--- src/rtl/image_bram_loader.sv ---
// Fills one image BRAM from a valid/ready pixel stream, then optionally reads
// every address back and checks the readback sum against the written sum.
module image_bram_loader #(
   parameter int unsigned NUM_PIXELS = 169,
   parameter int unsigned ADDR_W     = 8,
   parameter int unsigned DATA_W     = 8,
   parameter bit          VERIFY     = 1'b1
) (
   input  logic              CLK,
   input  logic              RST,
   input  logic              START,
   input  logic              S_VALID,
   input  logic [DATA_W-1:0] S_DATA,
   output logic              S_READY,
   output logic [ADDR_W-1:0] BRAM_ADDR,
   output logic [DATA_W-1:0] BRAM_DI,
   output logic              BRAM_EN,
   output logic              BRAM_WE,
   input  logic [DATA_W-1:0] BRAM_DO,
   output logic              BUSY,
   output logic              DONE,
   output logic              ERR,
   output logic [15:0]       CHECKSUM
);

   localparam int unsigned CNT_W = $clog2(NUM_PIXELS + 1);
   localparam int unsigned SUM_W = 16;
   localparam logic [CNT_W-1:0] LAST_IDX  = CNT_W'(NUM_PIXELS - 1);
   localparam logic [CNT_W-1:0] TOTAL_CNT = CNT_W'(NUM_PIXELS);

   typedef enum logic [2:0] {
      ST_IDLE,
      ST_LOAD,
      ST_VERIFY,
      ST_DONE,
      ST_ERROR
   } state_t;

   state_t           state;
   logic [CNT_W-1:0] pix_cnt;
   logic [CNT_W-1:0] rd_issue;
   logic             rd_pend;
   logic             rd_last;
   logic             cmp_pend;
   logic [SUM_W-1:0] rd_sum;

   // CHECKSUM doubles as the running write sum; S_READY and BUSY mirror the state.
   always_ff @(posedge CLK) begin
      if (RST) begin
         state     <= ST_IDLE;
         S_READY   <= 1'b0;
         BRAM_EN   <= 1'b0;
         BRAM_WE   <= 1'b0;
         BRAM_ADDR <= '0;
         BRAM_DI   <= '0;
         BUSY      <= 1'b0;
         DONE      <= 1'b0;
         ERR       <= 1'b0;
         CHECKSUM  <= '0;
         pix_cnt   <= '0;
         rd_issue  <= '0;
         rd_pend   <= 1'b0;
         rd_last   <= 1'b0;
         cmp_pend  <= 1'b0;
         rd_sum    <= '0;
      end else begin
         BRAM_EN <= 1'b0;
         BRAM_WE <= 1'b0;
         unique case (state)
            ST_IDLE, ST_DONE, ST_ERROR: begin
               if (START) begin
                  state    <= ST_LOAD;
                  S_READY  <= 1'b1;
                  BUSY     <= 1'b1;
                  DONE     <= 1'b0;
                  ERR      <= 1'b0;
                  pix_cnt  <= '0;
                  CHECKSUM <= '0;
                  rd_sum   <= '0;
               end else if (state == ST_DONE) begin
                  DONE <= 1'b1;
               end
            end

            ST_LOAD: begin
               if (S_VALID && S_READY) begin
                  BRAM_EN   <= 1'b1;
                  BRAM_WE   <= 1'b1;
                  BRAM_ADDR <= ADDR_W'(pix_cnt);
                  BRAM_DI   <= S_DATA;
                  CHECKSUM  <= CHECKSUM + SUM_W'(S_DATA);
                  pix_cnt   <= pix_cnt + CNT_W'(1);
                  if (pix_cnt == LAST_IDX) begin
                     S_READY <= 1'b0;
                     if (VERIFY) begin
                        state    <= ST_VERIFY;
                        rd_issue <= '0;
                        rd_pend  <= 1'b0;
                        rd_last  <= 1'b0;
                        cmp_pend <= 1'b0;
                     end else begin
                        state <= ST_DONE;
                        BUSY  <= 1'b0;
                     end
                  end
               end
            end

            // Three-deep pipeline: issue read, capture BRAM_DO next edge, compare after last capture.
            ST_VERIFY: begin
               if (rd_issue != TOTAL_CNT) begin
                  BRAM_EN   <= 1'b1;
                  BRAM_ADDR <= ADDR_W'(rd_issue);
                  rd_issue  <= rd_issue + CNT_W'(1);
               end
               rd_pend  <= (rd_issue != TOTAL_CNT);
               rd_last  <= (rd_issue == LAST_IDX);
               cmp_pend <= rd_pend && rd_last;
               if (rd_pend) begin
                  rd_sum <= rd_sum + SUM_W'(BRAM_DO);
               end
               if (cmp_pend) begin
                  BUSY <= 1'b0;
                  if (rd_sum == CHECKSUM) begin
                     state <= ST_DONE;
                     DONE  <= 1'b1;
                  end else begin
                     state <= ST_ERROR;
                     ERR   <= 1'b1;
                  end
               end
            end

            default: begin
               state   <= ST_IDLE;
               S_READY <= 1'b0;
               BUSY    <= 1'b0;
            end
         endcase
      end
   end

endmodule
--- config.mk ---
export PLATFORM = ihp-sg13g2
export DESIGN_NAME = image_bram_loader
export DESIGN_NICKNAME = d
export VERILOG_FILES = /design/src/rtl/image_bram_loader.sv
export SDC_FILE = /design/constraint.sdc
export NUM_CORES = 1
export LEC_CHECK = 0
export BUFFER_PORTS_ARGS = -buffer_cell sg13g2_buf_2
export CAP_MARGIN = 10
export CORE_UTILIZATION = 40
export DETAILED_ROUTE_END_ITERATION = 8
export PLACE_DENSITY_LB_ADDON = 0.05
export SYNTH_ARGS = -nofsm -noshare
export SYNTH_HDL_FRONTEND = slang
export SYNTH_SLANG_ARGS = --single-unit
export TNS_END_PERCENT = 100
--- constraint.sdc ---
create_clock -name CLK -period 2.4 [get_ports CLK]
set_clock_uncertainty 0.15 [all_clocks]
set_input_delay 0.36 -clock CLK [delete_from_list [all_inputs] [get_ports CLK]]
set_output_delay 0.36 -clock CLK [all_outputs]
set_load 0.02 [all_outputs]
==> results.json, run 1 <==
{
  "outcome": "finished with violations",
  "violations": "max-fanout violations",
  "dpl.hpwl_um": 14900,
  "cts_buffers": 17,
  "worstHoldStart": "S_DATA[1]",
  "maxSlewHeadroom": 0.847,
  "wl_per_cell_um": 23.9,
  "num-fill-cells": 1362,
  "netlist_area_um2": 9170,
  "fin_crit_sh": 0.834,
  "die_w_um": 186,
  "ant_nets": 0,
  "slew_viol_final": 0,
  "drive_gt1_frac": 0.112,
  "initial_core_util": 0.413,
  "yosysUniqueCellTypes": 35,
  "die_h_um": 186,
  "ys_top_cells_by_count": "dfrbpq_1 (76), nand2_1 (74), a21oi_1 (61), nor2_1 (60), o21ai_1 (46)",
  "timing_hold_violations_final": 0,
  "dr_total_vias": 4561,
  "critical_path.startpoint_type": "flip-flop",
  "drv_fanout": 1,
  "hp-class": "in2reg",
  "powerDensity_nw_per_um2": 386,
  "drt_iter0_drc": 311,
  "total_leakage_power_uw": 0.758,
  "ys_warn_count": 1,
  "yosysTopAreaCell": "dfrbpq_1",
  "crit_path_start": "rd_sum[1]",
  "finalNetCount": 792,
  "core_um2": 22200,
  "ctsLongestPathBuffers": 2,
  "avgSynthCellArea_um2": 14.3,
  "cts_resized": 0,
  "avgViaCountPerCell": 5.89,
  "postCtsHoldBufs": 0,
  "drc": 0,
  "antenna_found_initial": 0,
  "yosysSeqAreaShare": 0.406,
  "r2r-start": "rd_sum[1]",
  "setup_ws_ns": 0.398,
  "synth_area_leaders": "dfrbpq_1 (41%), a21oi_1 (6.0%), nand2_1 (5.9%)",
  "gp_congestion": 0.485,
  "grt_max_degree": 17,
  "layout_min_cycle_time_ns": 2.00,
  "clock_latency_ns": 0.30,
  "syn_inst": 639,
  "fmax_mhz": 500,
  "std_cell_rows": 39,
  "vdd_ir_drop_max_mv": 4.26,
  "stdcell_area_um2": 10700,
  "crit_path_max_fanout": 8,
  "htreeDepth": 4,
  "critPathRequiredTime_ns": 2.42,
  "grt.total_usage": 0.0753,
  "dieArea_um2": 34700,
  "crit_path_end_kind": "flip-flop",
  "rsz0062_at_grt": "false",
  "grt_pass1_vias": 4529,
  "dr.pass1.iters": 4,
  "area_delta_synth_final_pct": 16.8,
  "tightest_slew_ns": 0.383,
  "synth_ff_type": "dfrbpq_1",
  "synth_seq_cells": 76,
  "cts_root_buf": "buf_8",
  "setup_tns_ns": 0,
  "place_area_um2": 9940,
  "yosysMostFrequentCell": "dfrbpq_1",
  "crit_type": "reg2reg",
  "grt_remaining_overflow": 0,
  "clk_pin_slew_ns": 0.03,
  "n_antenna_cell": 0,
  "yosys.area.top_type_share": 0.406,
  "ioPinCount": 58,
  "cts_tree": "done",
  "place_ws_ns": 0.225,
  "portBuffers": 57,
  "cts_setup_buffers": 0,
  "routed_wl_um": 18500,
  "setup_viol": 0,
  "arrival_ns": 2.02,
  "grt_pass1_wl_um": 29600,
  "cts_sinks": 76,
  "taps": 0,
  "cap_violations": 0
}
-- cell families (layout without fill, tap and decap cells) --
group | count (synthesis) | after routing | share of synthesized area
XOR/XNOR | 36 | 36 | 0.0570
AO/OA/AOI/OAI | 152 | 152 | 0.168
buffers and inverters | 77 | 137 | 0.0734
AND/OR/NAND/NOR | 294 | 294 | 0.289
flip-flops | 76 | 76 | 0.406
multiplexers | 3 | 3 | 0.00594
other | 1 | 76 | 0.000792
-- critical path, cell delays in order (launching register included) --
cell and delay, ns:
dfrbpq_1 0.23, a22oi_1 0.11, o21ai_1 0.30, a21oi_2 0.14, a221oi_1 0.28, a22oi_1 0.34, and2_1 0.22, o21ai_1 0.11
-- final timing paths --
path | slack, ns | to | cells past startpoint
max reg2reg | 0.40 | rd_sum[8] | 7
min reg2reg | 0.14 | DONE | 2
min | 0.12 | BRAM_DI[1] | 3
max | 0.40 | rd_sum[8] | 7
-- registers in the layout, summed over array words and instances (netlist names) --
register   flops
BRAM_DI        8
rd_issue       8
BRAM_EN        1
ERR            1
S_READY        1
BRAM_ADDR      8
pix_cnt        8
rd_sum        16
BRAM_WE        1
CHECKSUM      16
cmp_pend       1
rd_pend        1
DONE           1
state          3
rd_last        1
BUSY           1
-- stage by stage --
step                std cells  utilization  hold slack (ns)  total power (uW)
global route              774        0.482           0.0973              4330
detailed placement        753        0.447            0.138              2710
CTS                       774        0.482           0.0922              4160
floorplan                 714            -            0.133              2510
global placement          753        0.447            0.138              2710
finish                    774        0.482            0.117              4130
-- power breakdown --
group / total, uW / switching, uW / internal [uW]
Combinational: 781 / 506 / 275
Clock: 1430 / 429 / 1000
Sequential: 1920 / 65.1 / 1850
Total: 4130 / 1000 / 3130
-- layout by cell type (no fill, tap or decap), drive strengths merged --
master,n
buf,108
dfrbpq,76
tiehi,76
nand2,74
a21oi,64
nor2,63
o21ai,46
inv,29
xor2,23
nand2b,19
nor3,19
and2,17
a22oi,17
nand3b,16
nor2b,16
nand3,15
xnor2,13
a221oi,13
a21o,12
and3,12
nand4,12
or2,12
nor4,11
or3,7
mux2,3
or4,1
-- final cells by class --
cell class,count,area [um^2],area share
Sequential cell,76,3720,0.348
Clock inverter,4,21.8,0.00203
Inverter,25,136,0.0127
Tie cell,76,552,0.0515
Timing Repair Buffer,91,764,0.0713
Clock buffer,17,749,0.0700
Multi-Input combinational cell,485,4760,0.445
-- metal layers --
layer   wire length [um]  GRT usage  up-vias
Metal5                 0          0        -
Metal4               354          0        0
Metal3              7480      0.109       68
Metal2             10700      0.202     2051
Metal1                 -          -     2442
(Power assumes the default switching activity.)
==> run 2, diff against run 1 <==
==> constraint.sdc (replaced) <==
create_clock -name CLK -period 1.9 [get_ports CLK]
set_clock_uncertainty 0.15 [all_clocks]
set_input_delay 0.285 -clock CLK [delete_from_list [all_inputs] [get_ports CLK]]
set_output_delay 0.285 -clock CLK [all_outputs]
set_load 0.02 [all_outputs]
==> run 2 against run 1 <==
The flow still finishes with violations (max-fanout violations). Register-to-register slack got worse by 0.25 ns. Worst setup slack worse by 0.25 ns. Maximum frequency increased by 15%. Non-clock buffer count up 11. Cell count increased by 1.4%. Core utilization increased by 0.43 points. Design area up 0.90%. Critical path depth increased by 1. Critical path type unchanged. Largest cell class unchanged.
==> results.json, run 2 (synthesis results as in run 1) <==
{
  "fmax_mhz": 572,
  "clock_latency_ns": 0.30,
  "biggestRegsByFlops": "CHECKSUM: 16 flops, rd_sum: 16 flops",
  "p_int_uw": 3980,
  "taps": 0,
  "dr_total_vias": 4604,
  "pwr-share-seq": 0.459,
  "htreeDepth": 4,
  "cts_setup_buffers": 0,
  "cts_resized": 0,
  "max_stage_delay_ns": 0.25,
  "vdd_ir_drop_max_mv": 7.20,
  "layout_common_cells": "dfrbpq_1 (76), tiehi (76), nand2_1 (74)",
  "cts_sinks": 76,
  "std_cell_rows": 39,
  "gp_congestion": 0.479,
  "place_ws_ns": 0.0586,
  "grt_pass1_vias": 4526,
  "final-instance-count-excl-fill": 785,
  "pwr-share-comb": 0.197,
  "arrival_ns": 1.77,
  "outcome": "finished with violations",
  "hp-class": "in2reg",
  "layout_min_cycle_time_ns": 1.75,
  "dieArea_um2": 34700,
  "portBuffers": 57,
  "grt.total_usage": 0.0739,
  "ioPinCount": 58,
  "grt_max_degree": 17,
  "worst_path_max_delay_cell": "o21ai_1",
  "tightest_slew_ns": 0.373,
  "cts_tree": "done",
  "num-fill-cells": 1355,
  "crit_type": "reg2reg",
  "routed_wl_um": 18600,
  "avgViaCountPerCell": 5.86,
  "die_w_um": 186,
  "area_delta_synth_final_pct": 17.9,
  "postCtsHoldBufs": 0,
  "cap_violations": 0,
  "drc": 0,
  "fin_crit_sh": 0.920,
  "crit_path_end_kind": "flip-flop",
  "finalNetCount": 803,
  "total_leakage_power_uw": 0.760,
  "crit_path_max_fanout": 5,
  "dr.pass1.iters": 4,
  "drt_iter0_drc": 261,
  "setup_viol": 0,
  "die_h_um": 186,
  "initial_core_util": 0.413,
  "n_antenna_cell": 0,
  "pwr-share-clk": 0.344,
  "setup_ws_ns": 0.152,
  "swShare": 0.243,
  "powerDensity_nw_per_um2": 487,
  "r2r_slack_ns": 0.15,
  "antenna_found_initial": 0,
  "wl_per_cell_um": 23.7,
  "rsz0062_at_grt": "false",
  "p_sw_uw": 1280,
  "timing_hold_violations_final": 0,
  "cts_root_buf": "buf_8",
  "setup_tns_ns": 0,
  "dpl.hpwl_um": 14900,
  "critical_path.startpoint_type": "flip-flop",
  "drive_gt1_frac": 0.112,
  "grt_remaining_overflow": 0,
  "grt_pass1_wl_um": 29200,
  "ant_nets": 0,
  "maxSlewHeadroom": 0.851,
  "placed_cells": 764,
  "drv_fanout": 1,
  "path_cells": "a22oi_1 > o21ai_1 > a221oi_1 > nor4_2 > a22oi_1 > buf_1 > a221oi_1 > o21ai_1",
  "critPathRequiredTime_ns": 1.93,
  "ctsLongestPathBuffers": 2,
  "cts_buffers": 17,
  "core_um2": 22200,
  "slew_viol_final": 0,
  "violations": "max-fanout violations",
  "clk_pin_slew_ns": 0.03
}
run 2: changes by cell type in the layout (fill, tap and decap cells not counted):
cell and delta:
buf_1 +10, buf_8 +1
run 2: per-stage QoR:
stage           util  hold slack (ns)  cell area (um^2)  power (uW)
6_report       0.486           0.0237             10800        5260
5_1_grt        0.486           0.0276             10800        5500
4_1_cts        0.486           0.0115             10800        5300
3_5_place_dp   0.452            0.143             10000        3470
3_3_place_gp   0.452            0.138             10000        3460
2_1_floorplan      -            0.133              9710        3170
run 2: per-layer routing:
metal	vias to the layer above	global-route usage	wire length (um)
Metal1	2466	-	-
Metal2	2054	0.193	10400
Metal3	84	0.111	7630
Metal4	0	0	591
Metal5	-	0	0
run 2: layout make-up:
cell class / instances / area, um^2 / area share
clock buffers: 17 / 749 / 0.0694
clock inverters: 4 / 21.8 / 0.00202
inverters: 25 / 136 / 0.0126
multi-input cells: 485 / 4760 / 0.441
flip-flops and latches: 76 / 3720 / 0.345
tie cells: 76 / 552 / 0.0510
repair buffers: 102 / 860 / 0.0796
run 2: critical path, delay by kind of cell (launching register included):
family | cells | cell delay, ns
AND/OR/NAND/NOR | 1 | 0.19
flip-flops | 1 | 0.23
buffers and inverters | 1 | 0.14
AO/OA/AOI/OAI | 6 | 0.91
run 2: path summary, 6_finish.rpt:
path,from,to,depth (start not counted)
worst max-delay path,rd_sum[1],rd_sum[10],8
worst min-delay path,RST,state[0],2
worst min register to register,BRAM_DI[5],BRAM_DI[5],2
worst max register to register,rd_sum[1],rd_sum[10],8
run 2: power groups by stage:
stage	registers [uW]	logic, uW	clock network (uW)
floorplan	2440	730	0
global placement	2440	1020	0
detailed placement	2440	1030	0
CTS	2420	1040	1850
global route	2430	1160	1910
finish	2420	1040	1810
==> run 3, diff against run 2 <==
==> constraint.sdc (replaced) <==
create_clock -name CLK -period 1.7 [get_ports CLK]
set_clock_uncertainty 0.15 [all_clocks]
set_input_delay 0.255 -clock CLK [delete_from_list [all_inputs] [get_ports CLK]]
set_output_delay 0.255 -clock CLK [all_outputs]
set_load 0.02 [all_outputs]
==> run 3 against run 2 <==
The run still ends with max-fanout violations unresolved. Count of clock-buffer cells in the layout unchanged. Register-to-register slack got worse by 0.04 ns. Critical path depth grew 2. Combinational power up 13%. Worst hold slack better by 0.0032 ns. Sequential power grew 12%.
==> results.json, run 3 (synthesis results as in run 1) <==
{
  "outcome": "finished with violations",
  "violations": "max-fanout violations",
  "ant_nets": 0,
  "avgViaCountPerCell": 5.82,
  "hold-path-cell-count": 3,
  "drive_gt1_frac": 0.127,
  "layout_min_cycle_time_ns": 1.59,
  "layout_common_cells": "tiehi (76), nand2_1 (74), dfrbpq_1 (73)",
  "ioPinCount": 58,
  "cts_root_buf": "buf_8",
  "rr_worst_depth": 10,
  "dpl.hpwl_um": 15100,
  "seqCellArea_um2": 3730,
  "fin_crit_sh": 0.936,
  "rsz0062_at_grt": "true",
  "place_area_um2": 10100,
  "cts_tree": "done",
  "cap_violations": 0,
  "drc": 0,
  "fmax_mhz": 628,
  "total_leakage_power_uw": 0.747,
  "crit_type": "reg2reg",
  "dieArea_um2": 34700,
  "grt_max_degree": 17,
  "crit_end": "rd_sum[11]",
  "cts_buffers": 17,
  "finalNetCount": 822,
  "critPathRequiredTime_ns": 1.73,
  "n_antenna_cell": 0,
  "wl_per_cell_um": 23.6,
  "crit_path_max_fanout": 5,
  "critical_path.startpoint_type": "flip-flop",
  "slew_viol_final": 0,
  "ctsLongestPathBuffers": 2,
  "drv_fanout": 1,
  "r2r-start": "rd_sum[1]",
  "core_um2": 22200,
  "cts_sinks": 76,
  "timing_hold_violations_final": 0,
  "setup_tns_ns": 0,
  "gp_congestion": 0.477,
  "crit_path_start": "rd_sum[1]",
  "grt_pass1_wl_um": 30100,
  "grtUsagemetal4": 0.00206,
  "die_h_um": 186,
  "crit_path_end_kind": "flip-flop",
  "multi_input_area_um2": 4790,
  "drt_iter0_drc": 241,
  "powerDensity_nw_per_um2": 536,
  "dr.pass1.iters": 4,
  "die_w_um": 186,
  "rr_endpoint": "rd_sum[11]",
  "metal2_usage": 0.201,
  "initial_core_util": 0.413,
  "dr_total_vias": 4680,
  "routed_wl_um": 19000,
  "top_usage_layer": "Metal2",
  "taps": 0,
  "grt_pass1_vias": 4696,
  "grt_use_metal3": 0.112,
  "portBuffers": 57,
  "antenna_found_initial": 0,
  "tightest_slew_ns": 0.273,
  "clk_pin_slew_ns": 0.03,
  "clock_latency_ns": 0.30,
  "vdd_ir_drop_max_mv": 10.1,
  "r2r_slack_ns": 0.11,
  "arrival_ns": 1.62,
  "biggestRegsByFlops": "CHECKSUM: 16 flops, rd_sum: 16 flops",
  "area_delta_synth_final_pct": 20.0,
  "std_cell_rows": 39,
  "stdcell_area_um2": 11000,
  "grt.total_usage": 0.0765,
  "grt_remaining_overflow": 0,
  "num-fill-cells": 1347,
  "hp-class": "in2reg",
  "htreeDepth": 4,
  "setup_viol": 0,
  "mostFrequentLayoutCell": "tiehi",
  "maxSlewHeadroom": 0.891
}
==> run 3: cell types whose count changed in the layout (fill, tap and decap cells not counted), moves of 2 or more <==
cell / change
dlygate4sd3_1: +2
nand2b_1: -2
nand2b_2: +2
buf_1: +11
dfrbpq_1: -3
dfrbpq_2: +3
buf_2: +6
==> run 3: cell type report <==
type,instances,share of cell area
multi-input cells,485,0.436
flip-flops and latches,76,0.339
repair buffers,121,0.0926
clock buffers,17,0.0682
tie cells,76,0.0502
inverters,25,0.0124
clock inverters,4,0.00198
==> run 3: metrics by stage <==
step / total power, uW / instances / setup WS (ns) / util / hold WS, ns
floorplan: 3540 / 714 / 0.173 / - / 0.133
global placement: 3860 / 777 / -0.0179 / 0.456 / 0.138
detailed placement: 3870 / 777 / -0.0364 / 0.456 / 0.135
CTS: 5930 / 800 / 0.0527 / 0.492 / 0.00631
global route: 6160 / 804 / -0.00603 / 0.495 / 0.00702
finish: 5900 / 804 / 0.109 / 0.495 / 0.0269
==> run 3: where the power goes <==
group          switching [uW]  total (uW)  internal, uW
Sequential               81.0        2700          2620
Combinational             750        1170           424
Clock                     611        2030          1410
==> run 3: timing repair <==
item / 4_1_cts / 5_1_grt
setup buffers: 0 / 4
resized for setup: 0 / 11
setup endpoints to repair: 0 / 17
hold buffers: 2 / 0
hold endpoints to repair: 2 / 0
==> run 3: per-layer routing <==
metal	share of wire	up-vias	routed length, um
Metal1	-	2505	-
Metal2	0.56	2082	10700
Metal3	0.40	93	7620
Metal4	0.034	0	653
Metal5	0	-	0
==> run 3: worst min-delay path by stage <==
stage                     startpoint          to  slack [ns]
after floorplan              rd_last    cmp_pend        0.13
after CTS                  S_DATA[2]  BRAM_DI[2]       0.006
after global placement    BRAM_DI[0]  BRAM_DI[0]        0.14
after detailed placement        BUSY        BUSY        0.13
final                      S_DATA[4]  BRAM_DI[4]        0.03
after global routing       S_DATA[2]  BRAM_DI[2]       0.007
==> run 3: critical path, stage by stage (launching register included) <==
cell      delay (ns)
dfrbpq_2        0.21
a22oi_1         0.09
o21ai_1         0.11
buf_2           0.12
buf_2           0.09
a21oi_1         0.06
a221oi_1        0.15
a22oi_1         0.16
buf_2           0.14
a221oi_1        0.14
o21ai_1         0.06
